`src/rtl/addsub_sequencer.sv`:
```
// Issues LOAD/ADD/SUB/ADDAB commands to an external 2-stage adder/subtractor and buffers its results in order.
// Latency: command accepted at edge t -> result captured at edge t+3, visible at res_valid after that edge.
// Backpressure: credit based, cmd_ready only while buffered + in-flight results leave room in the buffer.

module addsub_fifo #(
    parameter int W     = 17,
    parameter int DEPTH = 4
) (
    input  logic                     clk_i,
    input  logic                     rst_n_i,
    input  logic                     push_i,
    input  logic [W-1:0]             push_dat_i,
    input  logic                     pop_i,
    output logic                     head_vld_o,
    output logic [W-1:0]             head_dat_o,
    output logic [$clog2(DEPTH):0]   count_o
);
    localparam int AW = $clog2(DEPTH);
    localparam int CW = AW + 1;

    logic [W-1:0]  mem_q [DEPTH];
    logic [AW-1:0] wr_ptr_q, wr_ptr_d, rd_ptr_q, rd_ptr_d;
    logic [CW-1:0] count_q, count_d;
    logic          do_push, do_pop;

    assign do_push = push_i && (count_q != CW'(DEPTH));
    assign do_pop  = pop_i && (count_q != '0);

    // Pointers are exactly AW bits wide, so increment wraps modulo DEPTH.
    always_comb begin
        wr_ptr_d = wr_ptr_q;
        rd_ptr_d = rd_ptr_q;
        count_d  = count_q;
        if (do_push) wr_ptr_d = wr_ptr_q + 1'b1;
        if (do_pop)  rd_ptr_d = rd_ptr_q + 1'b1;
        if (do_push && !do_pop)      count_d = count_q + 1'b1;
        else if (!do_push && do_pop) count_d = count_q - 1'b1;
    end

    always_ff @(posedge clk_i or negedge rst_n_i) begin
        if (!rst_n_i) begin
            wr_ptr_q <= '0;
            rd_ptr_q <= '0;
            count_q  <= '0;
        end else begin
            wr_ptr_q <= wr_ptr_d;
            rd_ptr_q <= rd_ptr_d;
            count_q  <= count_d;
        end
    end

    always_ff @(posedge clk_i) begin
        if (do_push) mem_q[wr_ptr_q] <= push_dat_i;
    end

    assign head_vld_o = (count_q != '0);
    assign head_dat_o = head_vld_o ? mem_q[rd_ptr_q] : '0;
    assign count_o    = count_q;
endmodule

module addsub_sequencer #(
    parameter int n     = 16,
    parameter int DEPTH = 4
) (
    input  logic         Clock,
    input  logic         Resetn,
    input  logic         cmd_valid,
    output logic         cmd_ready,
    input  logic [1:0]   cmd_op,
    input  logic [n-1:0] cmd_a,
    input  logic [n-1:0] cmd_b,
    output logic [n-1:0] A,
    output logic [n-1:0] B,
    output logic         Sel,
    output logic         AddSub,
    input  logic [n-1:0] Z,
    input  logic         Overflow,
    output logic         res_valid,
    input  logic         res_ready,
    output logic [n-1:0] res_data,
    output logic         res_ovf,
    output logic         ovf_sticky,
    input  logic         clr_sticky
);
    localparam int CW = $clog2(DEPTH) + 1;

    typedef enum logic [1:0] {
        OP_LOAD  = 2'b00,
        OP_ADD   = 2'b01,
        OP_SUB   = 2'b10,
        OP_ADDAB = 2'b11
    } op_e;

    logic [n-1:0]  a_q, a_d, b_q, b_d;
    logic          sel_q, sel_d, sub_q, sub_d;
    logic [2:0]    stage_q, stage_d;
    logic          rdy_en_q;
    logic          sticky_q, sticky_d;
    logic          accept;
    logic [1:0]    inflight;
    logic [CW-1:0] occupancy;
    logic [CW:0]   committed;
    logic [n:0]    head_dat;

    assign accept = cmd_valid && cmd_ready;

    // Idle drives Z + 0 with Sel=1 so the adder's result register holds.
    always_comb begin
        a_d   = '0;
        b_d   = '0;
        sel_d = 1'b1;
        sub_d = 1'b0;
        if (accept) begin
            case (op_e'(cmd_op))
                OP_LOAD:  begin sel_d = 1'b0; a_d = cmd_a; end
                OP_ADD:   begin b_d = cmd_b; end
                OP_SUB:   begin sub_d = 1'b1; b_d = cmd_b; end
                OP_ADDAB: begin sel_d = 1'b0; a_d = cmd_a; b_d = cmd_b; end
            endcase
        end
    end

    always_comb begin
        stage_d  = {stage_q[1:0], accept};
        sticky_d = sticky_q;
        // A set on the same edge as a clear wins.
        if (stage_q[2] && Overflow) sticky_d = 1'b1;
        else if (clr_sticky)        sticky_d = 1'b0;
    end

    always_ff @(posedge Clock or negedge Resetn) begin
        if (!Resetn) begin
            a_q      <= '0;
            b_q      <= '0;
            sel_q    <= 1'b1;
            sub_q    <= 1'b0;
            stage_q  <= '0;
            rdy_en_q <= 1'b0;
            sticky_q <= 1'b0;
        end else begin
            a_q      <= a_d;
            b_q      <= b_d;
            sel_q    <= sel_d;
            sub_q    <= sub_d;
            stage_q  <= stage_d;
            rdy_en_q <= 1'b1;
            sticky_q <= sticky_d;
        end
    end

    addsub_fifo #(.W(n + 1), .DEPTH(DEPTH)) u_res_fifo (
        .clk_i      (Clock),
        .rst_n_i    (Resetn),
        .push_i     (stage_q[2]),
        .push_dat_i ({Overflow, Z}),
        .pop_i      (res_ready),
        .head_vld_o (res_valid),
        .head_dat_o (head_dat),
        .count_o    (occupancy)
    );

    // Every in-flight op owns a buffer slot, so capture never meets a full buffer.
    assign inflight  = {1'b0, stage_q[0]} + {1'b0, stage_q[1]} + {1'b0, stage_q[2]};
    assign committed = {1'b0, occupancy} + (CW + 1)'(inflight);
    assign cmd_ready = rdy_en_q && (committed < (CW + 1)'(DEPTH));

    assign A          = a_q;
    assign B          = b_q;
    assign Sel        = sel_q;
    assign AddSub     = sub_q;
    assign res_data   = head_dat[n-1:0];
    assign res_ovf    = head_dat[n];
    assign ovf_sticky = sticky_q;
endmodule
```
`config.mk`:
```
export PLATFORM = ihp-sg13g2
export DESIGN_NAME = addsub_sequencer
export DESIGN_NICKNAME = d
export VERILOG_FILES = /design/src/rtl/addsub_sequencer.sv
export SDC_FILE = /design/constraint.sdc
export NUM_CORES = 1
export LEC_CHECK = 0
export BUFFER_PORTS_ARGS = -buffer_cell sg13g2_buf_4
export CORE_MARGIN = 30
export CORE_UTILIZATION = 55
export DETAILED_ROUTE_END_ITERATION = 7
export PLACE_DENSITY = 0.88
export SYNTH_ARGS = -nofsm -noshare
export SYNTH_HDL_FRONTEND = slang
export SYNTH_SLANG_ARGS = --single-unit
```
`constraint.sdc`:
```
create_clock -name Clock -period 1.5 [get_ports Clock]
set_input_delay 0.15 -clock Clock [delete_from_list [all_inputs] [get_ports Clock]]
set_output_delay 0.15 -clock Clock [all_outputs]
set_load 0.01 [all_outputs]
```
# After elaboration in Yosys (flattened, before gate mapping)

Memory sizes are Yosys's and may differ from the RTL's.
Cells that the tools add are included.

Register bits: 46
Memory bits (writable): 68
Input port bits: 56
Output and inout port bits: 54
Memories kept: 1

Add/sub/neg operators: 7
$lt $le $gt $ge: 1
Equal/unequal tests: 4
Multiplexer cells: 15
Reduce and logical (&&, ||, !) cells: 15

Memory list:

| name             | depth | width | read ports | clocked after Yosys merged registers in | wr ports | RTL line | source |
|---|---|---|---|---|---|---|---|
| u_res_fifo.mem_q | 4     | 17    | 1          | 0                                       | 1        | 21       | `logic [W-1:0] mem_q [DEPTH];` |

Operators by type and width:

| operator                                                              | count |
|---|---|
| 16-bit two-way mux                                                    | 4 |
| 17-bit two-way mux                                                    | 1 |
| 1-bit two-way mux                                                     | 8 |
| 1-bit logical AND                                                     | 7 |
| 3-bit two-way mux                                                     | 2 |
| 2-bit by 1-bit adder with 2-bit output (second input constant)        | 2 |
| 3-bit by 2-bit adder with 4-bit output                                | 1 |
| 2-bit == test (second input constant)                                 | 2 |
| 4-bit by 3-bit < comparator with 1-bit output (second input constant) | 1 |
| 2-bit nonzero test                                                    | 2 |
| 3-bit by 1-bit adder with 3-bit output (second input constant)        | 1 |
| 3-bit inequality test (second input constant)                         | 1 |
| 3-bit nonzero test                                                    | 1 |
| 3-bit OR reduction                                                    | 1 |
| 3-bit by 1-bit subtractor with 3-bit output (second input constant)   | 1 |
| 1-bit by 1-bit adder with 2-bit output                                | 1 |
| 2-bit by 1-bit adder with 2-bit output                                | 1 |
| 2-bit by 1-bit == test with 1-bit output (second input constant)      | 1 |
| 1-bit logical NOT                                                     | 2 |
| 2-bit logical NOT                                                     | 1 |
| 2-bit OR reduction                                                    | 1 |

# Logic depth before layout (Yosys ltp)

Gate-level depths: netlist of run 1.

Depth after elaboration: 7
Gate-level depth with buffers: 7
Gate-level depth less buffers: 4

# Hierarchy

From an unflattened synthesis of run 1, not the netlist that was laid out.

Cells, all modules: 373
Area total of the unflattened synthesis: 9708.7 µm²

By module, submodules not included:

| module           | times used | cells an instance | area each (µm²) | sequential area each (µm²) |
|---|---|---|---|---|
| addsub_fifo      | 1          | 231               | 6540.9          | 3674.2 |
| addsub_sequencer | 1          | 142               | 3167.8          | 1910.6 |

# Least setup slack after synthesis of run 1

Ideal clock, no wire load.

Path type: register -> register
From: register u_res_fifo.count_q[1], in the netlist u_res_fifo.count_o[1]
To: register a_q[10], in the netlist A[10]
Setup time: 0.116 ns
Data arrival time: 0.905 ns
Data required time: 1.384 ns
Slack: 0.479 ns
Stages on the path, launching flop included: 8
Path buffers: 3
Clock period less this slack: 1.021 ns
Path through: dfrbpq_1 -> buf_16 -> a21o_1 -> a22oi_1 -> and4_1 -> buf_8 -> buf_16 -> and2_1

Cells in the longest elaborated chain, start to end: 5

RTL lines:

| element                                       | RTL line | source |
|---|---|---|
| from (decl)                                   | 23       | `logic [CW-1:0] count_q, count_d;` |
| from (signal assigned)                        | 48       | `count_q <= count_d;` |
| 3-bit by 2-bit adder with 4-bit output        | 164      | `assign committed = {1'b0, occupancy} + (CW + 1)'(inflight);` |
| 4-bit by 3-bit < comparator with 1-bit output | 165      | `assign cmd_ready = rdy_en_q && (committed < (CW + 1)'(DEPTH));` |
| 1-bit logical AND                             | 165      |  |
| 1-bit logical AND                             | 105      | `assign accept = cmd_valid && cmd_ready;` |
| 16-bit two-way mux                            | 113      | `if (accept) begin` |
| named net a_d[10]                             | 94       | `logic [n-1:0] a_q, a_d, b_q, b_d;` |
| to (signal assigned)                          | 133      | `a_q <= '0;` |
| to (signal assigned)                          | 141      | `a_q <= a_d;` |
| to (decl)                                     | 94       |  |

The timed path passes the listed nets, and every way through them passes these cells.
A chain may end at the register's enable or synchronous reset.

# Final worst setup path of run 1

From: register u_res_fifo.count_q[0], in the netlist u_res_fifo.count_o[0]
To: output cmd_ready

Cells in the longest elaborated chain, start to end: 3

RTL lines:

| element                                       | RTL line | source |
|---|---|---|
| 3-bit by 2-bit adder with 4-bit output        | 164      |  |
| 4-bit by 3-bit < comparator with 1-bit output | 165      |  |
| 1-bit logical AND                             | 165      |  |
| to (decl)                                     | 68       | `output logic cmd_ready,` |

Every way passes these cells.

==> out/qor.yml, run 1 <==
synth:
  yosysWarnings: 1
  synth-main-ff-cell: "dfrbpq_1"
  avgSynthCellArea_um2: 27.1
  yosysUniqueCellTypes: 29
  ys_seq_area_share_pct: 62.4
  syn_inst: 331
  syn_area_mm2: 0.00895
  synth-seq-cells: 114
place:
  placed_area_mm2: 0.0108
  portBuffers: 109
  routabilityCongestion: 0.605
  dp_slack_ns: 0.229
  dpl.hpwl_um: 13500
final_layout:
  drive_gt1_share_pct: 28.4
  multi_input_area_mm2: 0.00290
  syn_to_final_growth_pct: 42.3
  fin_area_mm2: 0.0127
  n_antenna_cell: 0
  ff_latch_area_mm2: 0.00559
  fillers: 484
  nNetsFinal: 681
  final_util_pct: 80.3
pwr:
  ir_worst_vdd_mv: 9.28
  powerDensity_mw_per_mm2: 916
  p_total_mw: 11.7
  power_leakage_nw: 335
route:
  post_drt_wl_per_cell_um: 35.8
  drcViolationCount: 0
  viasPerCell: 5.73
  drt_iter0_drc: 228
  dr_total_vias: 3652
  drt_first_pass_iters: 4
  routed_wirelength_um: 22800
  final_antenna_net_count: 0
worst_setup_path:
  rr_endpoint: "A[14]"
  worstPathRequired_ns: 1.35
  worstReg2RegStart: "u_res_fifo.count_o[1]"
  arrival_ns: 1.31
  path_max_fanout: 8
  crit_type: "flop to output port"
  end_kind: "output port"
  start_kind: "flop"
  reg2reg_depth: 7
  r2r_setup_slack_ns: 0.07
  cp-startpoint: "u_res_fifo.count_o[0]"
worst_hold_path:
  hp-class: "input port to flop"
  hold_depth: 4
  hold_start: "res_ready"
  min_to: "u_res_fifo.count_o[2]"
cts:
  cts_max_level: 5
  numCtsBuffers: 49
  cts.sinks: 114
  clkTransAtPathRegs_ns: 0.04
  cts_tree: "done"
  clk_path_buf_depth: 3
  clock-root-buffer: "buf_4"
  clk_latency_ns: 0.43
sta:
  finalCritPeriodShare_pct: 97.1
  fin_skew_ns: 0.00967
  fmax_mhz: 687
  tightest_slew_ns: 0.272
  fin_ws_ns: 0.0438
  hold_viol_final: 0
  rsz0062_at_grt: "yes"
  drv_fanout: 1
  period_needed_ns: 1.46
  finalSetupViolations: 0
  relSlewSlack_pct: 89.2
  drv_slew: 0
die:
  die_h_um: 188
  die_area_mm2: 0.0352
  rows: 33
  dieWidth_um: 188
  taps: 0
  io_pins: 110
  initial_core_util_pct: 56.4
  core-area_mm2: 0.0159
global_route:
  grt_max_degree: 17
  grt_antenna_before_repair: 0
  first_global_vias: 3937
  grt_pass1_wl_um: 32900
  overflow: 0
  track_usage_pct: 8.55
job:
  drv_cap: 0
run_status:
  status: "complete, but fails checks"
  violations: "fanout limit"
==> kinds of logic after synthesis <==
logic type / Yosys count / synth area share, %
other cells: 1 / 0.0811
compound gates: 10 / 1.15
xor+xnor: 6 / 0.973
buf+inv: 29 / 5.21
simple gates: 86 / 9.20
flops: 114 / 62.4
mux: 85 / 21.0
==> how the worst max path moves through the flow <==
stage                        to  depth (start not counted)  slack (ns)
finish                cmd_ready                          5        0.04
global route          cmd_ready                          5     -0.0007
CTS                 res_data[2]                          4       0.003
detailed placement         A[8]                          6        0.23
global placement          A[11]                          6        0.30
floorplan                 A[10]                          7        0.48
==> stage by stage <==
step / hold WS, ns / std cells / setup TNS [ns]
floorplan: 0.200 / 399 / 0
global placement: 0.214 / 518 / 0
detailed placement: 0.219 / 518 / 0
CTS: 0.00665 / 636 / 0
global route: 0.0608 / 637 / -0.000670
finish: 0.0866 / 637 / 0
==> synth_stat cells (2+ instances only) <==
cell,n,area [µm²]
a21oi_1,2,18.1
nor2b_1,19,172
mux4_1,17,648
buf_8,7,165
and3_1,3,38.1
a22oi_1,3,32.5
buf_4,5,72.6
buf_2,3,27.2
nand2b_1,3,27.2
buf_16,3,136
o21ai_1,3,27.2
inv_1,8,43.5
xnor2_1,6,87.1
and4_1,5,72.6
a21o_1,2,25.4
and2_1,39,354
nand2_1,3,21.8
mux2_1,68,1230
nor2_1,2,14.5
nor3_1,3,27.2
buf_1,3,21.8
dfrbpq_1,114,5580
or2_1,2,18.1
nand3_1,3,27.2
==> critical path, stage by stage, from the launching register on <==
cell,delay [ns]
dfrbpq_1,0.20
buf_2,0.13
and2_1,0.11
a22oi_1,0.14
and3_1,0.19
buf_4,0.11
==> registers in the layout (all words and copies together) (netlist names), 2 cells and up <==
register             flops
u_res_fifo.mem_q        68
A                       16
B                       16
stage_q                  3
u_res_fifo.count_o       3
u_res_fifo.rd_ptr_q      2
u_res_fifo.wr_ptr_q      2
==> layer usage <==
metal / vias up / GRT usage, % / wire (µm)
Metal5: - / 0 / 15
Metal1: 1791 / - / -
Metal2: 1705 / 22.4 / 12300
Metal3: 150 / 11.7 / 8840
Metal4: 6 / 1.51 / 1640
==> timing repair <==
action / 4_1_cts / 5_1_grt
hold buffers: 53 / 1
endpoints found under the setup margin: 10 / 40
gates resized for setup: 3 / 16
hold endpoints to repair: 105 / 1
pin swaps: 2 / 2
setup buffers: 2 / 0
==> cells in the final DEF (no fill, tap or decap), drive strengths merged, types with 2 or more instances in the layout <==
cell | netlist | routed
and2 | 39 | 39
inv | 8 | 22
dlygate4sd3 | 0 | 54
nor2b | 19 | 19
o21ai | 3 | 3
mux4 | 17 | 17
buf | 21 | 191
dfrbpq | 114 | 114
a21o | 2 | 2
nor2 | 2 | 2
a22oi | 3 | 3
nor3 | 4 | 4
xnor2 | 6 | 6
nand2 | 4 | 4
mux2 | 68 | 68
nand3 | 3 | 3
and4 | 5 | 5
a21oi | 2 | 2
and3 | 3 | 3
tiehi | 1 | 69
or2 | 2 | 2
nand2b | 3 | 3
==> power breakdown <==
part | total (mW) | switching, mW | internal [mW]
Clock | 2.63 | 1.02 | 1.61
Combinational | 3.09 | 1.12 | 1.98
Sequential | 5.95 | 0.405 | 5.55
==> area by class of cell <==
class	instances	area share, %
clock buffer	49	6.72
multi-input combinational	187	22.7
tie	69	3.93
clock inverter	14	0.598
inverter	8	0.342
sequential	114	43.8
timing repair buffer	196	21.8
(Power assumes the default switching activity.)
==> run 2, diff against run 1 <==
--- a/config.mk
+++ b/config.mk
@@ -9,7 +9,9 @@
 export CORE_MARGIN = 30
 export CORE_UTILIZATION = 55
 export DETAILED_ROUTE_END_ITERATION = 7
-export PLACE_DENSITY = 0.88
+export PLACE_DENSITY = 0.87
+export SKIP_LAST_GASP = 1
 export SYNTH_ARGS = -nofsm -noshare
 export SYNTH_HDL_FRONTEND = slang
+export SYNTH_HIERARCHICAL = 1
 export SYNTH_SLANG_ARGS = --single-unit
==> run 2 against run 1 <==
The flow still finishes with violations (fanout limit). Cell count grew 8.0%. Core utilization shrank 4.0 points. Largest cell class unchanged. First-iteration DRC count grew 3.5%. Sequential share of layout area shrank 2.1 points. Critical path type unchanged.
==> out/qor.yml, run 2 <==
cts:
  clk_latency_ns: 0.42  # about the same
  cts_max_level: 5  # unchanged
  cts.sinks: 114  # unchanged
  numCtsBuffers: 49  # unchanged
  cts_tree: "done"
  clk_path_buf_depth: 3  # unchanged
  clock-root-buffer: "buf_4"
  clkTransAtPathRegs_ns: 0.03  # about the same
synth:
  synth-main-ff-cell: "dfrbpq_1"
  synth.most_common_cell: "dfrbpq_1"
  yosysUniqueCellTypes: 35  # +21%
  syn_inst: 373  # +13%
  netlist.area_leader.share_pct: 57.5  # -4.8 points
  avgSynthCellArea_um2: 26.0  # -3.8%
  synth_area_leader_cell: "dfrbpq_1"
  synth.top_cells.by_area: "dfrbpq_1 (58%), mux2_1 (12%), mux4_1 (6.7%), and4_1 (5.2%), and2_1 (3.5%)"
  ys_top_cells_by_count: "dfrbpq_1 (114), mux2_1 (62), and2_1 (37)"
  ys_seq_area_share_pct: 57.5  # -4.8 points
  yosysWarnings: 4  # +3
  synth-seq-cells: 114  # unchanged
  syn_area_mm2: 0.00971  # +8.4%
die:
  io_pins: 110  # unchanged
  die_area_mm2: 0.0372  # +5.7%
  core-area_mm2: 0.0175  # +10%
  die_h_um: 193  # +2.8%
  rows: 35  # +6.1%
  initial_core_util_pct: 55.4  # -1.0 points
  taps: 0  # unchanged
  dieWidth_um: 193  # +2.8%
route:
  drt_first_pass_iters: 4  # unchanged
  viasPerCell: 5.81  # +1.4%
  post_drt_wl_per_cell_um: 31.3  # -13%
  drcViolationCount: 0  # unchanged
  dr_wl_metal4_um: 1120  # -32%
  wl_metal2_um: 11100  # -9.9%
  drt_iter0_drc: 236  # +3.5%
  wl_metal3_um: 9330  # +5.6%
  dr_total_vias: 4000  # +9.5%
  final_antenna_net_count: 0  # unchanged
  routed_wirelength_um: 21600  # -5.5%
sta:
  relSlewSlack_pct: 88.6  # -0.52 points
  period_needed_ns: 1.41  # -0.0456 ns
  rsz0062_at_grt: "yes"
  tns_ns: 0  # unchanged
  fin_skew_ns: 0.00795  # -0.00172 ns
  finalSetupViolations: 0  # unchanged
  tightest_slew_ns: 0.285  # +0.0131 ns
  drv_fanout: 1  # unchanged
  fmax_mhz: 709  # +3.2%
  finalCritPeriodShare_pct: 94.0  # -3.0 points
  hold_viol_final: 0  # unchanged
  drv_slew: 0  # unchanged
  fin_ws_ns: 0.0894  # +0.0456 ns
worst_setup_path:
  crit_top_cell: "buf_4"
  end_kind: "output port"
  crit_family: "buffers and inverters"
  r2r_setup_slack_ns: 0.17  # +0.10 ns
  worstPathRequired_ns: 1.35  # about the same
  start_kind: "flop"
  rr_endpoint: "B[4]"
  crit_chain: "buf_4 -> nor3_2 -> buf_4 -> nor2b_1 -> buf_4"
  path_buf_inv: 3  # +1
  worstReg2RegStart: "u_res_fifo/count_o[1]"
  arrival_ns: 1.26  # -0.05 ns
  crit_type: "flop to output port"
  slowest_delay_ns: 0.23  # +0.03 ns
  cpMaxStageDelayCell: "dfrbpq_1"
  reg2reg_depth: 6  # -1
  path_max_fanout: 7  # -1
final_layout:
  nNetsFinal: 732  # +7.5%
  largest-register: "u_res_fifo/mem_q"
  drive_gt1_share_pct: 26.9  # -1.5 points
  largest_reg_flops: 68  # unchanged
  final_common_cell: "buf_4"
  final_cell_mix: "buf_4 (145), dfrbpq_1 (112), tiehi (69), mux2_1 (62), dlygate4sd3_1 (55)"
  syn_to_final_growth_pct: 37.8
  n_antenna_cell: 0  # unchanged
  fin_area_mm2: 0.0134  # +5.0%
place:
  portBuffers: 109  # unchanged
  dp_slack_ns: 0.322  # +0.0930 ns
  dpl.hpwl_um: 14500  # +7.3%
  routabilityCongestion: 0.591  # -2.3%
  placed_area_mm2: 0.0115  # +5.7%
worst_hold_path:
  hold_start: "cmd_op[1]"
  min_to: "A[2]"
  hold_depth: 4  # unchanged
  hp-class: "input port to flop"
run_status:
  violations: "fanout limit"
  status: "complete, but fails checks"
pwr:
  power_leakage_nw: 395  # +18%
  ir_worst_vdd_mv: 14.3  # +54%
  powerDensity_mw_per_mm2: 846  # -7.7%
global_route:
  overflow: 0  # unchanged
  grt_pass1_wl_um: 32700  # -0.64%
  first_global_vias: 4330  # +10%
  grt_max_degree: 17  # unchanged
  grt_antenna_before_repair: 0  # unchanged
  track_usage_pct: 7.97  # -0.59 points
job:
  drv_cap: 0  # unchanged
[run 2: cell count changes after synthesis, sizes merged, moves of 3 or more]
cell   previous run  this run
and4              5        36
buf              21        29
a21oi             2         5
xnor2             6         3
[run 2: metal layers]
layer | share of wire, % | vias up | global-route usage, %
Metal1 | - | 1994 | -
Metal5 | 0 | - | 0
Metal3 | 43 | 133 | 12.1
Metal4 | 5.2 | 0 | 0.712
Metal2 | 52 | 1873 | 20.0
[run 2: cells by family (layout without fill, tap and decap cells)]
| family | after synthesis | in the layout | synth area share (%) |
|---|---|---|---|
| AOI/OAI and AO/OA | 12 | 12 | 1.33 |
| xor gates and xnor gates | 5 | 5 | 0.748 |
| buffers and inverters | 35 | 283 | 7.10 |
| DFF | 114 | 114 | 57.5 |
| muxes | 86 | 86 | 19.7 |
| other | 2 | 69 | 0.150 |
| and+or+nand+nor | 119 | 119 | 13.5 |
[run 2: repair_timing]
item,CTS,global route
resized for setup,3,10
setup buffers,3,1
pin swaps,3,4
endpoints found under the hold margin,109,0
hold buffers,55,0
setup endpoints to repair,17,19
[run 2: area by class of cell]
type,count,area [µm²]
Inverter,6,32.7
Tie cell,69,501
Timing Repair Buffer,214,2900
Clock buffer,49,856
Fill cell,627,4150
Multi-Input combinational cell,222,3420
Clock inverter,14,76.2
Sequential cell,114,5590
[run 2: power breakdown]
part           total, mW  internal, mW  switching (mW)
Sequential          5.90          5.51           0.393
Combinational       2.87          1.89           0.980
Clock               2.55          1.61           0.943
Total               11.3          9.00            2.32
[run 2: worst min-delay path, cell delays in order]
cell	delay [ns]
buf_4	0.06
xor2_1	0.09
nor2_2	0.07
and4_1	0.10
[run 2: how the worst max path moves through the flow]
stage	startpoint	to	slack (ns)	cells past startpoint
floorplan	u_res_fifo/count_o[1]	u_res_fifo/mem_q[1][0]	0.48	7
global placement	u_res_fifo/count_o[0]	u_res_fifo/mem_q[1][1]	0.34	5
detailed placement	u_res_fifo/count_o[0]	u_res_fifo/mem_q[1][9]	0.32	5
CTS	u_res_fifo/rd_ptr_q[0]	res_data[12]	-0.02	4
global route	u_res_fifo/count_o[1]	res_data[11]	-0.02	5
finish	u_res_fifo/count_o[1]	res_ovf	0.09	5
[run 2: through the flow]
| step | power [mW] | hold WS (ns) | utilization (%) | cells |
|---|---|---|---|---|
| after floorplan | 7.85 | 0.200 | - | 440 |
| after global placement | 8.51 | 0.209 | 65.4 | 566 |
| after detailed placement | 8.61 | 0.219 | 65.4 | 566 |
| after CTS | 11.3 | 0.0453 | 76.0 | 687 |
| after global routing | 11.8 | 0.0699 | 76.3 | 688 |
| final | 11.3 | 0.0900 | 76.3 | 688 |
==> run 3, diff against run 2 <==
--- a/config.mk
+++ b/config.mk
@@ -6,6 +6,7 @@
 export NUM_CORES = 1
 export LEC_CHECK = 0
 export BUFFER_PORTS_ARGS = -buffer_cell sg13g2_buf_4
+export CORE_ASPECT_RATIO = 0.75
 export CORE_MARGIN = 30
 export CORE_UTILIZATION = 55
 export DETAILED_ROUTE_END_ITERATION = 7
==> run 3 against run 2 <==
The run still ends with fanout limit unresolved. Worst setup slack got worse by 0.078 ns. Flip-flop and latch count unchanged. Via count decreased by 1.1%. Power increased by 18%. Die area increased by 0.44%. Cell count decreased by 3.8%. Register-to-register slack improved by 0.05 ns. Non-clock buffer count decreased by 26. Combinational power increased by 1%. Maximum frequency decreased by 5.3%. Global-route usage increased by 0.21 points. First-iteration DRC count decreased by 33%. Critical path type unchanged. Largest power group unchanged.
==> out/qor.yml, run 3 (same netlist as run 2, synthesis figures left out) <==
worst_hold_path:
  hold_depth: 3  # -1
  hold_start: "cmd_a[11]"
  hp-class: "input port to flop"
place:
  placed_area_mm2: 0.0116  # +0.81%
  place_inst: 572  # +1.1%
  dp_slack_ns: 0.295  # -0.0274 ns
  portBuffers: 109  # unchanged
  routabilityCongestion: 0.569  # -3.8%
  dpl.hpwl_um: 15500  # +6.6%
pwr:
  ir_worst_vdd_mv: 6.98  # -51%
  powerDensity_mw_per_mm2: 983  # +16%
  power_leakage_nw: 390  # -1.1%
die:
  initial_core_util_pct: 55.9  # +0.52 points
  core-area_mm2: 0.0174  # -0.93%
  die_h_um: 175  # -9.2%
  dieWidth_um: 213  # +11%
  die_area_mm2: 0.0374  # +0.44%
  io_pins: 110  # unchanged
  taps: 0  # unchanged
  rows: 30  # -14%
final_layout:
  largest_reg_flops: 68  # unchanged
  final_cell_mix: "dfrbpq_1 (114), buf_4 (110), tiehi (69), mux2_1 (62), buf_1 (43)"
  layout.cells.non_filler: 662  # -3.8%
  drive_gt1_share_pct: 28.2  # +1.4 points
  largest-register: "u_res_fifo/mem_q"
  nNetsFinal: 706  # -3.6%
  ff_latch_area_mm2: 0.00558  # about the same
  syn_to_final_growth_pct: 39.9
  fin_area_mm2: 0.0136  # +1.5%
  fillers: 557  # -11%
  final_common_cell: "dfrbpq_1"
  multi_input_area_mm2: 0.00342  # unchanged
  final_util_pct: 78.2  # +1.9 points
  n_antenna_cell: 0  # unchanged
route:
  post_drt_wl_per_cell_um: 35.4  # +13%
  drt_iter0_drc: 157  # -33%
  drcViolationCount: 0  # unchanged
  final_antenna_net_count: 0  # unchanged
  routed_wirelength_um: 23400  # +8.6%
  viasPerCell: 5.98  # +2.8%
  dr_total_vias: 3956  # -1.1%
  drt_first_pass_iters: 4  # unchanged
worst_setup_path:
  end_kind: "output port"
  reg2reg_depth: 6  # unchanged
  crit_type: "flop to output port"
  cpMaxStageDelayCell: "dfrbpq_1"
  cp.depth: 4  # -1
  slowest_delay_ns: 0.27  # +0.04 ns
  cp-startpoint: "u_res_fifo/rd_ptr_q[0]"
  arrival_ns: 1.34  # +0.08 ns
  path_max_fanout: 7  # unchanged
  worstReg2RegStart: "stage_q[2]"
  crit_family: "buffers and inverters"
  worstPathRequired_ns: 1.35  # about the same
  path_buf_inv: 2  # -1
  crit_top_cell: "buf_4"
  crit_chain: "buf_4 -> mux4_1 -> nor2b_1 -> buf_4"
  start_kind: "flop"
sta:
  finalCritPeriodShare_pct: 99.3  # +5.2 points
  drv_slew: 0  # unchanged
  relSlewSlack_pct: 87.6  # -1.0 points
  fin_ws_ns: 0.0111  # -0.0784 ns
  drv_fanout: 1  # unchanged
  fin_skew_ns: 0.00900  # +0.00104 ns
  period_needed_ns: 1.49  # +0.0784 ns
  finalSetupViolations: 0  # unchanged
  rsz0062_at_grt: "yes"
  fmax_mhz: 672  # -5.3%
  tns_ns: 0  # unchanged
  tightest_slew_ns: 0.310  # +0.0252 ns
  hold_viol_final: 0  # unchanged
cts:
  cts.sinks: 114  # unchanged
  cts_max_level: 5  # unchanged
  numCtsBuffers: 49  # unchanged
  clk_latency_ns: 0.37  # -0.05 ns
  clock-root-buffer: "buf_8"
  cts_tree: "done"
  clk_path_buf_depth: 3  # unchanged
  clkTransAtPathRegs_ns: 0.02  # about the same
global_route:
  grt_max_degree: 17  # unchanged
  overflow: 0  # unchanged
  globalRoutemetal4Util_pct: 0.128  # -0.58 points
  grt_use_metal3_pct: 12.0  # -0.12 points
  grt_use_metal2_pct: 21.5  # +1.6 points
  top_usage_layer: "Metal2"
  track_usage_pct: 8.17  # +0.21 points
  first_global_vias: 4262  # -1.6%
  grt_pass1_wl_um: 33800  # +3.6%
  grt_antenna_before_repair: 0  # unchanged
run_status:
  violations: "fanout limit"
  status: "complete, but fails checks"
job:
  drv_cap: 0  # unchanged
[run 3: changes by cell type in the layout (fill, tap and decap cells not counted), sizes merged]
cell,previous run,this run
buf,208,214
dlygate4sd3,55,23
[run 3: layout make-up]
class	instances	share of cell area, %
multi-input combinational	222	25.2
inverter	6	0.240
sequential	114	41.1
timing repair buffer	188	18.2
tie	69	3.69
clock inverter	14	0.561
clock buffer	49	11.1
[run 3: tightest hold or removal path, delay by kind of cell]
family,cells,cell delay (ns)
buffers and inverters,1,0.06
AND/OR/NAND/NOR,2,0.15
[run 3: timing repair]
item                       in CTS  in global routing
hold buffers                   19                  4
pin swaps                       1                  1
setup buffers                   1                  3
hold endpoints to repair       57                  4
gates resized for setup         3                  3
setup endpoints to repair       7                 15
[run 3: worst paths after layout]
path,slack (ns),end
max in group asynchronous,0.57,A[9]
worst max-delay path,0.01,res_data[0]
min in group asynchronous,0.37,B[14]
worst min register to register,0.23,stage_q[2]
worst min-delay path,0.02,A[11]
worst max register to register,0.22,A[5]
[run 3: where the power goes]
| group | internal (mW) | switching, mW | total, mW |
|---|---|---|---|
| Combinational | 1.87 | 1.04 | 2.91 |
| Sequential | 5.52 | 0.456 | 5.97 |
| Clock | 3.18 | 1.29 | 4.47 |
| Total | 10.6 | 2.78 | 13.4 |
[run 3: metrics by stage]
step	hold slack, ns	power (mW)
6_report	0.0230	13.4
5_1_grt	0.000682	13.8
4_1_cts	0.00384	13.2
3_5_place_dp	0.208	8.69
3_3_place_gp	0.205	8.57
2_1_floorplan	0.200	7.85
[run 3: layer usage]
layer | wire (µm) | vias to the layer above
Metal3 | 9480 | 119
Metal2 | 13000 | 1885
Metal1 | - | 1950
Metal5 | 8 | -
Metal4 | 926 | 2
